==> src/rtl/adc_spi_capture.sv <==
// adc_spi_capture: SPI mode-0 ADC front-end. Frames a 16-bit MSB-first
// conversion under adc_cs_n, optionally averages 2^AVG_LOG2 frames, and
// presents the result on adc_data with a one-cycle adc_ready pulse.
module adc_spi_capture #(
    parameter int CLK_DIV   = 4,
    parameter int CONV_WAIT = 3,
    parameter int AVG_LOG2  = 0,
    parameter int CS_GAP    = 2
) (
    input  logic        clk,
    input  logic        rst_n,
    input  logic        start,
    input  logic        cont_en,
    input  logic        clr_ovr,
    input  logic        adc_sdo,
    output logic        adc_cs_n,
    output logic        adc_sclk,
    output logic [15:0] adc_data,
    output logic        adc_ready,
    output logic        busy,
    output logic        overrun,
    output logic [31:0] sample_count
);

    localparam logic [2:0] S_IDLE  = 3'd0;
    localparam logic [2:0] S_CONV  = 3'd1;
    localparam logic [2:0] S_SHIFT = 3'd2;
    localparam logic [2:0] S_ACCUM = 3'd3;
    localparam logic [2:0] S_GAP   = 3'd4;
    localparam logic [2:0] S_OUT   = 3'd5;

    localparam logic [4:0]  N_FRAMES  = 5'(1 << AVG_LOG2);
    localparam logic [31:0] DIV_LAST  = 32'(CLK_DIV - 1);
    localparam logic [31:0] CONV_LAST = 32'(CONV_WAIT - 1);
    localparam logic [31:0] GAP_LAST  = 32'(CS_GAP - 1);
    localparam logic [31:0] GAP_SAT   = 32'(CS_GAP);

    logic [2:0]  state_q, state_d;
    logic [31:0] cnt_q, cnt_d;
    logic [31:0] hi_cnt_q, hi_cnt_d;
    logic [4:0]  bit_cnt_q, bit_cnt_d;
    logic [15:0] shift_q, shift_d;
    logic [19:0] acc_q, acc_d;
    logic [4:0]  frame_cnt_q, frame_cnt_d;
    logic        cs_n_q, cs_n_d;
    logic        sclk_q, sclk_d;
    logic [15:0] data_q, data_d;
    logic        ready_q, ready_d;
    logic        ovr_q, ovr_d;
    logic [31:0] count_q, count_d;
    logic [19:0] acc_sum;
    logic        gap_ok;

    // Next-state and datapath logic for the capture sequencer
    always_comb begin
        state_d     = state_q;
        cnt_d       = cnt_q;
        bit_cnt_d   = bit_cnt_q;
        shift_d     = shift_q;
        acc_d       = acc_q;
        frame_cnt_d = frame_cnt_q;
        cs_n_d      = cs_n_q;
        sclk_d      = sclk_q;
        data_d      = data_q;
        ready_d     = 1'b0;
        count_d     = count_q;
        acc_sum     = acc_q + {4'b0000, shift_q};

        // hi_cnt counts completed cs_n-high cycles, so a falling edge is
        // legal once the current cycle brings the total up to CS_GAP.
        hi_cnt_d = cs_n_q ? ((hi_cnt_q >= GAP_SAT) ? hi_cnt_q : hi_cnt_q + 32'd1) : '0;
        gap_ok   = (hi_cnt_q >= GAP_LAST);

        if (start && (state_q != S_IDLE)) begin
            ovr_d = 1'b1;
        end else if (clr_ovr) begin
            ovr_d = 1'b0;
        end else begin
            ovr_d = ovr_q;
        end

        case (state_q)
            S_IDLE: begin
                if (start || cont_en) begin
                    if (gap_ok) begin
                        state_d = S_CONV;
                        cs_n_d  = 1'b0;
                        cnt_d   = '0;
                    end else begin
                        state_d = S_GAP;
                    end
                end
            end
            S_GAP: begin
                if (gap_ok) begin
                    state_d = S_CONV;
                    cs_n_d  = 1'b0;
                    cnt_d   = '0;
                end
            end
            S_CONV: begin
                if (cnt_q == CONV_LAST) begin
                    state_d   = S_SHIFT;
                    sclk_d    = 1'b1;
                    shift_d   = {shift_q[14:0], adc_sdo};
                    bit_cnt_d = 5'd1;
                    cnt_d     = '0;
                end else begin
                    cnt_d = cnt_q + 32'd1;
                end
            end
            S_SHIFT: begin
                if (cnt_q == DIV_LAST) begin
                    cnt_d = '0;
                    if (sclk_q) begin
                        sclk_d = 1'b0;
                    end else if (bit_cnt_q == 5'd16) begin
                        state_d = S_ACCUM;
                        cs_n_d  = 1'b1;
                    end else begin
                        sclk_d    = 1'b1;
                        shift_d   = {shift_q[14:0], adc_sdo};
                        bit_cnt_d = bit_cnt_q + 5'd1;
                    end
                end else begin
                    cnt_d = cnt_q + 32'd1;
                end
            end
            S_ACCUM: begin
                // The result is latched here so adc_data is already valid
                // during the OUT cycle that carries adc_ready.
                acc_d       = acc_sum;
                frame_cnt_d = frame_cnt_q + 5'd1;
                bit_cnt_d   = '0;
                if (5'(frame_cnt_q + 5'd1) == N_FRAMES) begin
                    state_d = S_OUT;
                    data_d  = 16'(acc_sum >> AVG_LOG2);
                    ready_d = 1'b1;
                    count_d = count_q + 32'd1;
                end else begin
                    state_d = S_GAP;
                end
            end
            S_OUT: begin
                acc_d       = '0;
                frame_cnt_d = '0;
                state_d     = cont_en ? S_GAP : S_IDLE;
            end
            default: begin
                state_d = S_IDLE;
                cs_n_d  = 1'b1;
                sclk_d  = 1'b0;
            end
        endcase
    end

    // State registers with asynchronous active-low reset
    always_ff @(posedge clk or negedge rst_n) begin
        if (!rst_n) begin
            state_q     <= S_IDLE;
            cnt_q       <= '0;
            hi_cnt_q    <= GAP_SAT;
            bit_cnt_q   <= '0;
            shift_q     <= '0;
            acc_q       <= '0;
            frame_cnt_q <= '0;
            cs_n_q      <= 1'b1;
            sclk_q      <= 1'b0;
            data_q      <= '0;
            ready_q     <= 1'b0;
            ovr_q       <= 1'b0;
            count_q     <= '0;
        end else begin
            state_q     <= state_d;
            cnt_q       <= cnt_d;
            hi_cnt_q    <= hi_cnt_d;
            bit_cnt_q   <= bit_cnt_d;
            shift_q     <= shift_d;
            acc_q       <= acc_d;
            frame_cnt_q <= frame_cnt_d;
            cs_n_q      <= cs_n_d;
            sclk_q      <= sclk_d;
            data_q      <= data_d;
            ready_q     <= ready_d;
            ovr_q       <= ovr_d;
            count_q     <= count_d;
        end
    end

    assign adc_cs_n     = cs_n_q;
    assign adc_sclk     = sclk_q;
    assign adc_data     = data_q;
    assign adc_ready    = ready_q;
    assign busy         = (state_q != S_IDLE);
    assign overrun      = ovr_q;
    assign sample_count = count_q;

endmodule
==> config.mk <==
export PLATFORM = asap7
export DESIGN_NAME = adc_spi_capture
export DESIGN_NICKNAME = d
export VERILOG_FILES = /design/src/rtl/adc_spi_capture.sv
export SDC_FILE = /design/constraint.sdc
export NUM_CORES = 1
export LEC_CHECK = 0
export BUFFER_PORTS_ARGS = -buffer_cell BUFx2_ASAP7_75t_R
export CORE_MARGIN = 2
export CORE_UTILIZATION = 30
export CORNER = TC
export DETAILED_ROUTE_END_ITERATION = 16
export GPL_TIMING_DRIVEN = 0
export RECOVER_POWER = 25
export SLEW_MARGIN = 20
export SYNTH_ARGS = -nofsm -noshare
export SYNTH_HDL_FRONTEND = slang
export SYNTH_SLANG_ARGS = --single-unit
==> constraint.sdc <==
# times in ps, capacitances in fF
create_clock -name clk -period 420 [get_ports clk]
set_clock_uncertainty 5 [all_clocks]
set_input_delay 63 -clock clk [delete_from_list [all_inputs] [get_ports clk]]
set_output_delay 63 -clock clk [all_outputs]
set_load 2 [all_outputs]
==> asap7_excerpts/config.mk <==
# Excerpt of asap7/config.mk
# A value set with ?= is a default, which the design's own settings replace.
export DONT_USE_CELLS          = *x1p*_ASAP7* *xp*_ASAP7*
export DONT_USE_CELLS          += SDF* ICG*
export MIN_ROUTING_LAYER       ?= M2
export MIN_CLK_ROUTING_LAYER   ?= M4
export MAX_ROUTING_LAYER       ?= M7
==> asap7_excerpts/tech.lef <==
# Excerpt of asap7/lef/asap7_tech_1x_201209.lef
LAYER M2
  TYPE ROUTING ;
  DIRECTION HORIZONTAL ;
  WIDTH 0.018 ;
  PITCH 0.045 0.036 ;
END M2
LAYER M3
  TYPE ROUTING ;
  DIRECTION VERTICAL ;
  PITCH 0.036 ;
  WIDTH 0.018 ;
END M3
LAYER M4
  TYPE ROUTING ;
  DIRECTION HORIZONTAL ;
  PITCH 0.048 ;
  WIDTH 0.024 ;
END M4
LAYER M5
  TYPE ROUTING ;
  DIRECTION VERTICAL ;
  PITCH 0.048 ;
  WIDTH 0.024 ;
END M5
LAYER M6
  TYPE ROUTING ;
  DIRECTION HORIZONTAL ;
  PITCH 0.064 ;
  WIDTH 0.032 ;
END M6
LAYER M7
  TYPE ROUTING ;
  DIRECTION VERTICAL ;
  PITCH 0.064 ;
  WIDTH 0.032 ;
  TYPE ROUTING ;
  DIRECTION VERTICAL ;
END M7
# Excerpt of asap7/lef/asap7sc7p5t_28_R_1x_220121a.lef
SITE asap7sc7p5t
  CLASS CORE ;
  SIZE 0.054 BY 0.270 ;
END asap7sc7p5t
==> asap7_excerpts/setRC.tcl <==
# Excerpt of asap7/setRC.tcl
# kohm/um and fF/um, for estimates until the routed wires are extracted.
set_layer_rc -layer M2 -resistance 4.62311E-02 -capacitance 1.84542E-01
set_layer_rc -layer M3 -resistance 3.63251E-02 -capacitance 1.53955E-01
set_layer_rc -layer M4 -resistance 2.03083E-02 -capacitance 1.89434E-01
set_layer_rc -layer M5 -resistance 1.93005E-02 -capacitance 1.71593E-01
set_layer_rc -layer M6 -resistance 1.18619E-02 -capacitance 1.76146E-01
set_layer_rc -layer M7 -resistance 1.25311E-02 -capacitance 1.47030E-01
set_wire_rc -signal -resistance 3.23151E-02 -capacitance 1.73323E-01
set_wire_rc -clock -resistance 5.13971E-02 -capacitance 1.44549E-01
==> asap7_excerpts/cells.lib <==
/* An excerpt, not the whole library; the values are those that the flow read. It holds, for a
   selection of cell families, the type with the most total area after synthesis of the first run.
   Some cells of the worst setup path after layout of the first run are included. Delay tables are
   given for some arcs of that path. All files have the units and conditions of the first.
   Everything else is left out. */
/* asap7/lib/NLDM/asap7sc7p5t_INVBUF_RVT_TT_nldm_220122.lib.gz */
library (asap7sc7p5t_INVBUF_RVT_TT_nldm_211120) {
  delay_model : table_lookup;
  capacitive_load_unit (1,ff);
  leakage_power_unit : "1pW";
  time_unit : "1ps";
  voltage_unit : "1V";
  input_threshold_pct_fall : 50;
  input_threshold_pct_rise : 50;
  nom_temperature : 25;
  nom_voltage : 0.7;
  output_threshold_pct_fall : 50;
  output_threshold_pct_rise : 50;
  slew_lower_threshold_pct_fall : 10;
  slew_lower_threshold_pct_rise : 10;
  slew_upper_threshold_pct_fall : 90;
  slew_upper_threshold_pct_rise : 90;
  operating_conditions (PVT_0P7V_25C) {
    process : 1;
    temperature : 25;
    voltage : 0.7;
  }
  cell (INVx1_ASAP7_75t_R) {
    area : 0.04374;
    leakage_power () {
      value : 51.1588;
    }
    pin (Y) {
      direction : output;
      function : "!A";
    }
    pin (A) {
      direction : input;
      capacitance : 0.619928;
      rise_capacitance : 0.619928;
      fall_capacitance : 0.619647;
    }
  }
}
/* asap7/lib/NLDM/asap7sc7p5t_OA_RVT_TT_nldm_211120.lib.gz */
library (asap7sc7p5t_OA_RVT_TT_nldm_211120) {
  cell (OA21x2_ASAP7_75t_R) {
    area : 0.10206;
    leakage_power () {
      value : 177.822;
    }
    pin (Y) {
      direction : output;
      function : "(A1 * B) + (A2 * B)";
    }
    pin (A1) {
      direction : input;
      capacitance : 0.554684;
      rise_capacitance : 0.547145;
      fall_capacitance : 0.554684;
    }
    pin (A2) {
      direction : input;
      capacitance : 0.584891;
      rise_capacitance : 0.583924;
      fall_capacitance : 0.584891;
    }
    pin (B) {
      direction : input;
      capacitance : 0.572654;
      rise_capacitance : 0.572654;
      fall_capacitance : 0.565111;
    }
  }
}
/* asap7/lib/NLDM/asap7sc7p5t_SEQ_RVT_TT_nldm_220123.lib */
library (asap7sc7p5t_SEQ_RVT_TT_nldm_220123) {
  cell (DFFASRHQNx1_ASAP7_75t_R) {
    area : 0.37908;
    leakage_power () {
      value : 288.555;
    }
    pin (QN) {
      direction : output;
      function : "IQN";
    }
    pin (CLK) {
      direction : input;
      capacitance : 0.462899;
      rise_capacitance : 0.462899;
      fall_capacitance : 0.461096;
    }
    pin (D) {
      direction : input;
      capacitance : 0.561679;
      rise_capacitance : 0.561679;
      fall_capacitance : 0.558755;
    }
    pin (RESETN) {
      direction : input;
      capacitance : 0.73979;
      rise_capacitance : 0.73979;
      fall_capacitance : 0.737324;
    }
    pin (SETN) {
      direction : input;
      capacitance : 1.07945;
      rise_capacitance : 1.07724;
      fall_capacitance : 1.07945;
    }
    ff (IQN,IQNN) {
      clear : "!SETN";
      clocked_on : "CLK";
      next_state : "!D";
      preset : "!RESETN";
    }
  }
}
/* asap7/lib/NLDM/asap7sc7p5t_SIMPLE_RVT_TT_nldm_211120.lib.gz */
library (asap7sc7p5t_SIMPLE_RVT_TT_nldm_211120) {
  lu_table_template (delay_template_7x7_x1) {
    variable_1 : input_net_transition;
    variable_2 : total_output_net_capacitance;
  }
  cell (AND2x4_ASAP7_75t_R) {
    area : 0.1458;
    pin (Y) {
      direction : output;
      function : "(A * B)";
      timing () {
        related_pin : "B";
        timing_sense : positive_unate;
        timing_type : combinational;
        cell_rise (delay_template_7x7_x1) {
          index_1 ("5, 10, 20, 40, 80, 160, 320");
          index_2 ("2.88, 5.76, 11.52, 23.04, 46.08, 92.16, 184.32");
          values ( \
            "18.6756, 22.2682, 28.5449, 40.2857, 63.2685, 109.031, 200.424", \
            "20.1789, 23.7591, 30.0405, 41.7883, 64.7817, 110.548, 201.936", \
            "23.3771, 26.9482, 33.2286, 44.9868, 67.9941, 113.772, 205.17", \
            "28.2726, 31.9331, 38.3142, 50.109, 73.11, 118.879, 210.289", \
            "34.775, 38.4717, 44.768, 56.6828, 79.77, 125.643, 216.998", \
            "43.2358, 47.1337, 53.5716, 65.3114, 88.4222, 134.665, 225.958", \
            "53.4335, 57.8262, 64.5998, 76.3532, 99.2799, 145.099, 236.736" \
          );
        }
      }
    }
    pin (A) {
      direction : input;
      capacitance : 1.02282;
      rise_capacitance : 1.02282;
      fall_capacitance : 1.00014;
    }
    pin (B) {
      direction : input;
      capacitance : 0.986417;
      rise_capacitance : 0.98545;
      fall_capacitance : 0.986417;
    }
  }
  cell (NOR2x1_ASAP7_75t_R) {
    area : 0.08748;
    leakage_power () {
      value : 82.0628;
    }
    pin (Y) {
      direction : output;
      function : "(!A * !B)";
    }
    pin (A) {
      direction : input;
      capacitance : 1.00136;
      rise_capacitance : 0.963743;
      fall_capacitance : 1.00136;
    }
    pin (B) {
      direction : input;
      capacitance : 1.01718;
      rise_capacitance : 1.01718;
      fall_capacitance : 1.01471;
    }
  }
  cell (OR5x1_ASAP7_75t_R) {
    area : 0.11664;
    pin (Y) {
      direction : output;
      function : "(A) + (B) + (C) + (D) + (E)";
      timing () {
        related_pin : "E";
        timing_sense : positive_unate;
        timing_type : combinational;
        cell_fall (delay_template_7x7_x1) {
          index_1 ("5, 10, 20, 40, 80, 160, 320");
          index_2 ("0.72, 1.44, 2.88, 5.76, 11.52, 23.04, 46.08");
          values ( \
            "45.4282, 49.9858, 57.2298, 69.0952, 89.6148, 127.793, 202.651", \
            "46.5301, 51.051, 58.3369, 70.1981, 90.7104, 128.885, 203.747", \
            "48.4148, 52.9409, 60.2208, 72.0801, 92.6114, 130.787, 205.631", \
            "51.6454, 56.1852, 63.4548, 75.3126, 95.836, 134.026, 208.878", \
            "56.4926, 61.1164, 68.4875, 80.4544, 101.062, 139.182, 214.048", \
            "62.7173, 67.5539, 75.1443, 87.3886, 108.389, 146.953, 221.826", \
            "71.0968, 76.2651, 84.3625, 97.1768, 118.579, 157.382, 232.573" \
          );
        }
      }
    }
    pin (A) {
      direction : input;
      capacitance : 0.516661;
      rise_capacitance : 0.516661;
      fall_capacitance : 0.515297;
    }
    pin (B) {
      direction : input;
      capacitance : 0.469667;
      rise_capacitance : 0.458156;
      fall_capacitance : 0.469667;
    }
    pin (C) {
      direction : input;
      capacitance : 0.468006;
      rise_capacitance : 0.456165;
      fall_capacitance : 0.468006;
    }
    pin (D) {
      direction : input;
      capacitance : 0.468636;
      rise_capacitance : 0.457041;
      fall_capacitance : 0.468636;
    }
    pin (E) {
      direction : input;
      capacitance : 0.505944;
      rise_capacitance : 0.493509;
      fall_capacitance : 0.505944;
    }
  }
  cell (XNOR2x2_ASAP7_75t_R) {
    area : 0.16038;
    leakage_power () {
      value : 236.537;
    }
    pin (Y) {
      direction : output;
      function : "(A * B) + (!A * !B)";
    }
    pin (A) {
      direction : input;
      capacitance : 0.972655;
      rise_capacitance : 0.968393;
      fall_capacitance : 0.972655;
    }
    pin (B) {
      direction : input;
      capacitance : 0.940348;
      rise_capacitance : 0.940348;
      fall_capacitance : 0.83577;
    }
  }
}
# Cells and area after synthesis of the first run, for the excerpt's cell types
[synth_cells_by_type] cell="DFFASRHQNx1" n=161 total_area_um2=61.032
[synth_cells_by_type] cell="XNOR2x2" n=42 total_area_um2=6.736
[synth_cells_by_type] cell="OA21x2" n=44 total_area_um2=4.491
[synth_cells_by_type] cell="NOR2x1" n=47 total_area_um2=4.112
[synth_cells_by_type] cell="INVx1" n=86 total_area_um2=3.762
[synth_cells_by_type] cell="OR5x1" n=14 total_area_um2=1.633
[synth_cells_by_type] cell="AND2x4" n=2 total_area_um2=0.292
[synth_cells_by_type] cell="other types (35)" n=433 total_area_um2=45.402
[synth_cells_by_type] cell="all cells" n=829 total_area_um2=127.458

# Worst setup path after layout of the first run, arc by arc
# With extracted wires. A load is pins plus wire; the timer also models wire resistance, so a delay can differ from the table's value at that load.
[layout_path_start] kind="register to register" launch_clock_arrival_ps=89.4
[layout_path_arcs] cell="DFFASRHQNx1" arc="CLK -> QN" edges="rise -> fall" wire_delay_in_ps=0.0 in_slew_ps=16.4 fanout=1 load_fF=1.28 cell_delay_ps=60.7
[layout_path_arcs] cell="BUFx6f" arc="A -> Y" edges="fall -> fall" wire_delay_in_ps=0.1 in_slew_ps=26.0 fanout=5 load_fF=3.76 cell_delay_ps=23.6
[layout_path_arcs] cell="OR3x1" arc="A -> Y" edges="fall -> fall" wire_delay_in_ps=0.5 in_slew_ps=9.7 fanout=2 load_fF=1.34 cell_delay_ps=29.8
[layout_path_arcs] cell="OR2x2" arc="B -> Y" edges="fall -> fall" wire_delay_in_ps=0.1 in_slew_ps=16.7 fanout=4 load_fF=3.04 cell_delay_ps=29.9
[layout_path_arcs] cell="OR5x1" arc="E -> Y" edges="fall -> fall" wire_delay_in_ps=0.3 in_slew_ps=17.4 fanout=4 load_fF=2.97 cell_delay_ps=60.0
[layout_path_arcs] cell="OR5x1" arc="D -> Y" edges="fall -> fall" wire_delay_in_ps=0.3 in_slew_ps=33.2 fanout=1 load_fF=1.24 cell_delay_ps=53.4
[layout_path_arcs] cell="BUFx6f" arc="A -> Y" edges="fall -> fall" wire_delay_in_ps=0.1 in_slew_ps=20.5 fanout=8 load_fF=6.62 cell_delay_ps=23.9
[layout_path_arcs] cell="OR5x1" arc="E -> Y" edges="fall -> fall" wire_delay_in_ps=0.9 in_slew_ps=13.1 fanout=1 load_fF=1.00 cell_delay_ps=48.9
[layout_path_arcs] cell="XOR2x2" arc="B -> Y" edges="fall -> rise" wire_delay_in_ps=0.1 in_slew_ps=18.6 fanout=1 load_fF=1.02 cell_delay_ps=36.1
[layout_path_arcs] cell="AND2x4" arc="B -> Y" edges="rise -> rise" wire_delay_in_ps=0.1 in_slew_ps=11.3 fanout=1 load_fF=0.59 cell_delay_ps=17.7
[layout_capture] arrival_time_ps=475.9 t_required_ps=484.7 slack_ps=8.8

==> results of run 1 <==
## layout by cell type, fill, tap and decap left out, drive strengths merged, types with 31 or more instances in the layout
cell,netlist,final
DFFASRHQN,161,161
TIEHI,1,161
BUF,38,137
INV,88,99
NOR2,48,48
OA21,44,44
XNOR2,43,43
OR3,41,41
OR2,39,39
AND2,38,38
XOR2,37,37
AO21,32,32
NAND2,31,31
## layer usage
layer  GRT usage [%]  part of all wire, %  up-vias
M1                 -                    -     3155
M2              12.0                   44     4745
M3              8.96                   47      310
M4              1.61                  7.0       47
M5              1.56                  2.1        0
M6                 0                    0        0
M7                 0                    0        -
## registers in the layout (all words and copies together), names as in the netlist
signal,flops
acc_q,16
adc_cs_n,1
adc_data,16
adc_ready,1
adc_sclk,1
bit_cnt_q,5
cnt_q,32
frame_cnt_q,5
hi_cnt_q,32
overrun,1
sample_count,32
shift_q,16
state_q,3
## area by class of cell
| class | count | area (sq um) |
|---|---|---|
| sequential | 161 | 61.0 |
| inverter | 88 | 3.88 |
| clock inverter | 11 | 0.962 |
| buffer | 38 | 3.51 |
| tie | 161 | 7.04 |
| timing repair buffer | 78 | 5.86 |
| clock buffer | 21 | 3.99 |
| tap | 150 | 4.37 |
| fill | 1952 | 266 |
| multi-input combinational | 541 | 59.2 |
## logic make-up after synthesis
logic type	Yosys count	share of synthesized area [%]
AO/OA/AOI/OAI	147	12.6
XOR/XNOR	80	10.1
adder cells (fa/ha/maj)	12	1.29
buffers and inverters	126	5.66
flip-flops	161	47.9
other	1	0.0343
AND/OR/NAND/NOR	302	22.4
## worst min path at each step
stage / from / end
finish: clr_ovr / overrun$_DFFE_PN0P_
global route: clr_ovr / overrun$_DFFE_PN0P_
CTS: clr_ovr / overrun$_DFFE_PN0P_
detailed placement: acc_q[15]$_DFFE_PN0P_ / acc_q[15]$_DFFE_PN0P_
global placement: acc_q[15]$_DFFE_PN0P_ / acc_q[15]$_DFFE_PN0P_
floorplan: rst_n / adc_cs_n$_DFFE_PN1P_
## stage by stage
step | instance area [sq um] | instances
after global routing | 150 | 1249
final | 150 | 1249
after floorplan | 134 | 989
after global placement | 143 | 1197
after detailed placement | 144 | 1199
after CTS | 150 | 1239
## worst max-delay path: cells and delay by family (launching register included)
family,cells,cell delay (ps)
xor gates and xnor gates,1,36
DFF,1,61
buffers and inverters,2,48
and+or+nand+nor,6,240
## what timing repair did
item                                    in CTS  in global routing
pin swaps                                    2                  4
resized for setup                            1                  6
endpoints found under the setup margin       5                 22
endpoints found under the hold margin       35                  0
setup buffers                                2                 10
hold buffers                                 6                  0
## power by group through the flow
stage                     clock network (mW)  logic, mW  registers (mW)
after floorplan                            0      0.973           0.525
after global placement                     0       1.13           0.534
after detailed placement                   0       1.13           0.534
after CTS                              0.401       1.14           0.525
after global routing                   0.416       1.20           0.530
final                                  0.392       1.15           0.524
==> reports/qor.txt, run 1 <==
share of cells above drive strength 1 = 33.9%
Clock Latency Late Sink = 90 ps
M4 Routed Length = 169 um
GR Overflow Total = 0
PD cells = 13,800 mW/mm^2
Final Max Slew Viols = 0
CTS Buf Count = 17
Starting Density = 30.7%
largest net degree at the start of global routing = 65
power share of the sequential group = 25.4%
RSZ-0062 raised after global routing = no
Slew Limit Headroom = 2.42%
max incr delay on CP = 61 ps
FF-to-FF Start = cnt_q[0]$_DFFE_PN0P_
cell with the most instances after synthesis = DFFASRHQNx1
Post-DRT Antenna Nets = 0
Core Rows = 75
ys flop type = DFFASRHQNx1
die area = 606 sq um
core footprint = 416 sq um
Post-Route Utilization = 36.1%
M2 wire length = 1.07 mm
reg2reg path depth = 9
CTS tree = done
M3 wire len = 1.14 mm
WHS Path Cells = 4
startpoint types = register
Post-Route WL = 2.43 mm
synthesis-stage register bit count = 161
Worst path most repeated cell = OR5x1
Clk pwr share = 19.0%
CP Class = register to register
ant diodes = 0
Hold/Removal Path Class = input pin to register
Synth area leader = DFFASRHQNx1
CP arrival = 476 ps
first-pass GRT wire length = 3.87 mm
fin nets = 1,093
CP max-delay cell = DFFASRHQNx1
Die Span X = 24.6 um
switching part of the total = 40.4%
Final TNS setup = 0 ps
Yosys cell types = 42
Worst Setup Slack post-DPL = -6.32 ps
count of final setup violators = 0
Commonest cells post-synth = DFFASRHQNx1 (161), INVx1 (86), NOR2x1 (47), OA21x2 (44), XNOR2x2 (42)
Mapped Area = 127 sq um
vias post-DR = 8,257
Max-Cap Viols = 0
Clk pin slew, worst setup/hold paths = 16 ps
WL/cell = 1.95 um
Pint = 1.23 mW
RR Endpoint = cnt_q[29]$_DFFE_PN0P_
final hold violations = 0
total track usage = 4.91%
Slew @ Worst Pin = 312 ps
fin crit period = 411 ps
Die Height = 24.6 um
GPL Wtd Cong = 0.545
top cell type's share of synthesized area = 47.9%
Residual DRC = 0
Max clock buf depth = 2
syn avg cell area = 0.154 sq um
VDD IR-drop max = 4.56 mV
Net Sw Power = 0.832 mW
worst path cell trace = BUFx6f -> OR3x1 -> OR2x2 -> OR5x1 -> OR5x1 -> BUFx6f -> OR5x1 -> XOR2x2 -> AND2x4
async set-or-reset flop fraction in the synthesized netlist = 100%
Leak Pwr = 109 nW
Via density = 6.61
total power = 2.06 mW
fin worst setup slack = 8.77 ps
Worst Setup EP = cnt_q[29]$_DFFE_PN0P_
Fmax achieved = 2.43 GHz
Worst setup EP type = register
status = completed
DP HPWL = 1.76 mm
fin crit share = 97.9%
drt initial violations = 247
Hold Slack = 9.93 ps
CP max FO = 8
vias in the first global route = 7,381
crit path launch = cnt_q[0]$_DFFE_PN0P_
Buffers on Ports = 58
I/O pins = 59
Post-Synthesis Cells = 829
dominant cells by area after synthesis = DFFASRHQNx1 (48%), XNOR2x2 (5.3%), XOR2x2 (4.7%)
Comb power frac = 55.6%
clock root buffer = BUFx4
count of clock tree sinks = 161
WP data required = 485 ps
Ys Warns = 1
reg2reg setup slack = 9 ps
number of iterations in the first detailed-routing pass = 4
H-tree levels = 4
share of the yosys chip area belonging to registers = 47.9%
area added between synthesis and finish = 17.6%
Power figures use the tool's default switching activity.
==> run 2, diff against run 1 <==
Settings changed: REMOVE_ABC_BUFFERS from default to 1.
==> run 2 against run 1 <==
Net effect: sequential power is 3% higher; global-route usage hardly changed; register-to-register slack hardly changed; cell area is 0.36% higher; first-iteration DRC count is 24% lower; combinational power hardly changed; clock power hardly changed; power is 0.40% lower; via count is 0.96% higher.
==> reports/qor.txt, run 2 (same netlist as run 1, synthesis figures left out) <==
first-pass GRT wire length = 3.91 mm
I/O pins = 59
Die Span X = 24.6 um
core footprint = 416 sq um
GPL Wtd Cong = 0.529
Die Height = 24.6 um
Residual DRC = 0
CP arrival = 475 ps
CP max FO = 14
total track usage = 4.90%
vias post-DR = 8,336
count of final setup violators = 0
CTS Buf Count = 17
CP Buf/Inv Count = 1
Post-Route WL = 2.42 mm
drt initial violations = 188
largest net degree at the start of global routing = 62
post-route insts no fill = 1,237
fin crit share = 97.8%
startpoint types = register
Slew @ Worst Pin = 293 ps
ant diodes = 0
VDD IR-drop max = 4.66 mV
Clock Latency Late Sink = 88 ps
Worst Setup Slack post-DPL = -163 ps
fin nets = 1,081
CP top delay family = simple AND/OR/NAND/NOR gates
area added between synthesis and finish = 18.0%
reg2reg path depth = 8
DP HPWL = 1.66 mm
FF-to-FF Start = state_q[1]$_DFFE_PN0P_
fin worst setup slack = 9.03 ps
die area = 606 sq um
RR Endpoint = sample_count[30]$_DFFE_PN0P_
Starting Density = 30.7%
WHS Path Cells = 3
Worst path most repeated cell = OR3x1
dpl cell area = 141 sq um
count of clock tree sinks = 161
RSZ-0062 raised after global routing = yes
CTS tree = done
Via density = 6.74
fin crit period = 411 ps
GR Overflow Total = 0
worst path cell trace = INVx2 -> AND3x4 -> NAND3x2 -> OR3x1 -> OR3x1 -> OR3x1 -> OR4x1 -> XNOR2x2
Leak Pwr = 110 nW
WL/cell = 1.95 um
max incr delay on CP = 65 ps
Worst setup EP type = register
hold path endpoint = shift_q[0]$_DFFE_PN0P_
final hold violations = 0
Hold Path Origin = adc_sdo
Buffers on Ports = 58
Core Rows = 75
status = completed
most frequent cells in the layout = DFFASRHQNx1 (161), TIEHIx1 (161), INVx1 (85)
Post-Route Utilization = 36.2%
Final Max Slew Viols = 0
PD cells = 13,700 mW/mm^2
Hold/Removal Path Class = input pin to register
Max clock buf depth = 2
number of iterations in the first detailed-routing pass = 4
Fmax achieved = 2.43 GHz
Max-Cap Viols = 0
Slew Limit Headroom = 8.57%
CP Class = register to register
share of cells above drive strength 1 = 33.7%
fin area = 150 sq um
WP data required = 484 ps
Post-DRT Antenna Nets = 0
vias in the first global route = 7,608
reg2reg setup slack = 9 ps
H-tree levels = 4
Clk pin slew, worst setup/hold paths = 17 ps
Placed Instances = 1,164
critical path depth = 8
CP max-delay cell = DFFASRHQNx1
clock root buffer = BUFx4
run 2: final cells by class:
cell class	count	area, sq um
clock buffer	19	3.72
inverter	88	3.91
clock inverter	13	1.47
fill	1973	265
tap	150	4.37
tie	161	7.04
multi-input combinational	542	60.0
timing repair buffer	103	8.88
sequential	161	61.0
run 2: worst reg2reg max path, delay by kind of cell (launching register included):
| kind | cells | stage delay [ps] |
|---|---|---|
| buf+inv | 1 | 26 |
| xor+xnor | 1 | 30 |
| simple gates | 6 | 267 |
| flops | 1 | 65 |
run 2: worst max-delay path by stage:
stage | from | to | slack (ps)
floorplan | state_q[0]$_DFFE_PN0P_ | sample_count[30]$_DFFE_PN0P_ | -79
global route | state_q[1]$_DFFE_PN0P_ | sample_count[30]$_DFFE_PN0P_ | -3
finish | state_q[1]$_DFFE_PN0P_ | sample_count[30]$_DFFE_PN0P_ | 9
CTS | state_q[0]$_DFFE_PN0P_ | sample_count[30]$_DFFE_PN0P_ | -7
detailed placement | state_q[0]$_DFFE_PN0P_ | sample_count[30]$_DFFE_PN0P_ | -163
global placement | state_q[0]$_DFFE_PN0P_ | sample_count[30]$_DFFE_PN0P_ | -162
run 2: layer usage:
metal / routed length [um] / GRT usage, % / vias to the layer above
M7: 0 / 0 / -
M6: 0 / 0 / 0
M5: 36 / 1.16 / 0
M4: 173 / 1.56 / 40
M3: 1160 / 9.26 / 318
M2: 1050 / 12.0 / 4845
M1: - / - / 3133
run 2: power breakdown:
part / total (mW) / switching (mW) / internal, mW / leakage (nW)
Clock: 0.393 / 0.193 / 0.200 / 7.06
Sequential: 0.542 / 0.0919 / 0.450 / 24.9
Combinational: 1.12 / 0.551 / 0.568 / 77.6
Total: 2.05 / 0.836 / 1.22 / 110
run 2: metrics by stage:
stage	total power [mW]	TNS, ps	hold slack [ps]
after detailed placement	1.60	-3111	52.8
after global placement	1.58	-3256	51.6
after CTS	2.04	-7.02	4.62
final	2.05	0	11.4
after global routing	2.14	-3.19	3.06
after floorplan	1.43	-589	31.3
run 2: what timing repair did:
action / CTS / global route
gates cloned: 1 / 0
pin swaps: 3 / 6
resized for setup: 12 / 2
hold buffers: 6 / 0
hold endpoints to repair: 43 / 0
setup endpoints to repair: 72 / 16
setup buffers: 18 / 16
==> run 3, diff against run 2 <==
Settings changed: ABC_AREA from default to 1.
==> run 3 against run 2 <==
Net effect: maximum frequency rose by 2.6%; cell area is 18% higher; global-route usage barely moved; via count rose by 15%; critical path type unchanged; largest cell class is now multi-input combinational cells.
==> reports/qor.txt, run 3 <==
power share of the sequential group = 26.3%
reg2reg setup slack = 19 ps
synthesis-stage register bit count = 161
most common cell after layout, fill and taps aside = INVx1
core footprint = 508 sq um
M4 Routed Length = 151 um
Die Height = 26.8 um
Post-Synthesis Cells = 1,120
CTS Buf Count = 17
crit path launch = cnt_q[25]$_DFFE_PN0P_
Final Max Slew Viols = 0
startpoint types = register
Pint = 1.21 mW
dpl cell area = 170 sq um
vias post-DR = 9,601
Clk pin slew, worst setup/hold paths = 13 ps
most frequent cells in the layout = INVx1 (166), NOR2x1 (165), DFFASRHQNx1 (161), TIEHIx1 (161), NAND2x1 (122)
WL/cell = 1.82 um
fin crit share = 95.4%
Post-Route WL = 2.76 mm
fin area = 178 sq um
Hold/Removal Path Class = input pin to register
reg2reg path depth = 9
Worst setup EP type = register
Fmax achieved = 2.50 GHz
RR Endpoint = cnt_q[24]$_DFFE_PN0P_
fin crit period = 401 ps
Residual DRC = 0
Clk pwr share = 22.7%
M3 wire len = 1.37 mm
CP top delay family = simple AND/OR/NAND/NOR gates
vias in the first global route = 9,179
number of iterations in the first detailed-routing pass = 4
FF-to-FF Start = cnt_q[25]$_DFFE_PN0P_
first-pass GRT wire length = 4.57 mm
Via density = 6.32
Yosys cell types = 36
ant diodes = 0
Max clock buf depth = 2
Slew Limit Headroom = 13.0%
async set-or-reset flop fraction in the synthesized netlist = 100%
hold path endpoint = overrun$_DFFE_PN0P_
WP data required = 471 ps
area added between synthesis and finish = 14.3%
top cell type's share of synthesized area = 39.3%
Hold Path Origin = start
CP arrival = 451 ps
worst path cell trace = NAND2x2 -> NOR3x1 -> NAND2x2 -> NOR2x2 -> AOI21x1 -> NOR2x2 -> INVx5 -> OAI21x1 -> OAI21x1
cell with the most instances after synthesis = INVx1
Ys Warns = 1
status = completed
Mapped Area = 155 sq um
CP max FO = 30
Clock Latency Late Sink = 81 ps
Final TNS setup = 0 ps
Core Rows = 83
share of the yosys chip area belonging to registers = 39.3%
ys flop type = DFFASRHQNx1
dominant cells by area after synthesis = DFFASRHQNx1 (39%), NOR2x1 (9.3%), OAI21x1 (7.6%)
Net Sw Power = 1.07 mW
Buffers on Ports = 58
Synth area leader = DFFASRHQNx1
Commonest cells post-synth = INVx1 (167), NOR2x1 (165), DFFASRHQNx1 (161), NAND2x1 (122), OAI21x1 (101)
DP HPWL = 2.10 mm
drt initial violations = 243
GR Overflow Total = 0
CTS tree = done
syn avg cell area = 0.139 sq um
I/O pins = 59
Post-DRT Antenna Nets = 0
fillers = 2,403
CP max-delay cell = DFFASRHQNx1
final hold violations = 0
Leak Pwr = 127 nW
Die Span X = 26.8 um
GPL Wtd Cong = 0.531
count of clock tree sinks = 161
H-tree levels = 4
Slew @ Worst Pin = 278 ps
CP Buf/Inv Count = 1
fin nets = 1,347
fin worst setup slack = 19.4 ps
Starting Density = 30.6%
total power = 2.28 mW
Worst Setup Slack post-DPL = -40.2 ps
CP Class = register to register
M2 wire length = 1.18 mm
Max-Cap Viols = 0
largest net degree at the start of global routing = 59
share of cells above drive strength 1 = 20.7%
max incr delay on CP = 90 ps
RSZ-0062 raised after global routing = no
die area = 716 sq um
count of final setup violators = 0
PD cells = 12,900 mW/mm^2
switching part of the total = 47.0%
Comb power frac = 51.0%
VDD IR-drop max = 5.51 mV
clock root buffer = BUFx8
WHS Path Cells = 4
total track usage = 4.92%
Post-Route Utilization = 34.9%
-- run 3: cell count changes in the layout (fill, tap and decap cells not counted), moves of 20 or more --
| cell | previous run | this run |
|---|---|---|
| OR2x2 | 36 | 11 |
| XNOR2x2 | 42 | 18 |
| INVx1 | 85 | 166 |
| XOR2x2 | 37 | 61 |
| OR3x1 | 41 | 9 |
| NAND3x1 | 2 | 45 |
| OAI21x1 | 24 | 101 |
| AOI21x1 | 23 | 43 |
| BUFx3 | 29 | 2 |
| OA21x2 | 44 | 10 |
| NOR2x1 | 47 | 165 |
| NAND2x1 | 30 | 122 |
-- run 3: kinds of logic (layout without fill, tap and decap cells) --
| family | after synthesis | after routing | synth area share (%) |
|---|---|---|---|
| and+or+nand+nor | 475 | 475 | 31.0 |
| buffers and inverters | 215 | 288 | 7.63 |
| AOI/OAI and AO/OA | 187 | 187 | 13.7 |
| DFF | 161 | 161 | 39.3 |
| xor gates and xnor gates | 79 | 79 | 8.16 |
| adders and majority gates | 2 | 2 | 0.216 |
| other | 1 | 161 | 0.0282 |
-- run 3: layer usage --
layer / GRT usage [%] / up-vias / part of all wire [%]
M7: 0 / - / 0
M6: 0 / 0 / 0
M5: 1.16 / 0 / 1.9
M4: 1.60 / 55 / 5.5
M3: 9.86 / 290 / 50
M2: 11.4 / 5476 / 43
M1: - / 3780 / -
-- run 3: area by class of cell --
type	count	area [sq um]	area share, %
clock buffers	25	6.36	3.58
multi-input cells	743	82.4	46.4
repair buffers	82	7.42	4.18
clock inverters	7	0.583	0.329
inverters	174	7.80	4.39
tie cells	161	7.04	3.97
well taps	166	4.84	2.73
flip-flops and latches	161	61.0	34.4
-- run 3: power by group through the flow --
stage	sequential, mW	clock, mW	combinational (mW)
CTS	0.601	0.531	1.16
detailed placement	0.608	0	1.14
global placement	0.673	0	1.20
finish	0.600	0.520	1.16
global route	0.610	0.547	1.23
floorplan	0.592	0	0.937
-- run 3: timing repair --
action | CTS | global route
endpoints found under the setup margin | 51 | 2
resized for setup | 3 | 1
setup buffers | 4 | 2
hold buffers | 5 | 0
pin swaps | 1 | 1
hold endpoints to repair | 53 | 0
cloned | 0 | 0
-- run 3: worst max path at each step --
stage | end | cells past startpoint | slack, ps
final | cnt_q[24]$_DFFE_PN0P_ | 9 | 19
after global routing | state_q[1]$_DFFE_PN0P_ | 9 | 3
after CTS | state_q[1]$_DFFE_PN0P_ | 9 | 9
after detailed placement | state_q[1]$_DFFE_PN0P_ | 9 | -40
after global placement | sample_count[7]$_DFFE_PN0P_ | 8 | -252
after floorplan | sample_count[7]$_DFFE_PN0P_ | 8 | -136
-- run 3: through the flow --
| step | cells | hold slack [ps] |
|---|---|---|
| floorplan | 1239 | 31.3 |
| detailed placement | 1476 | 52.3 |
| global placement | 1463 | 51.9 |
| finish | 1519 | 16.4 |
| CTS | 1517 | 3.23 |
| global route | 1519 | 11.9 |
-- run 3: tightest hold or removal path, cell delays in order --
cell	delay, ps
BUFx2	15
INVx1	10
OAI22x1	9
BUFx2	18
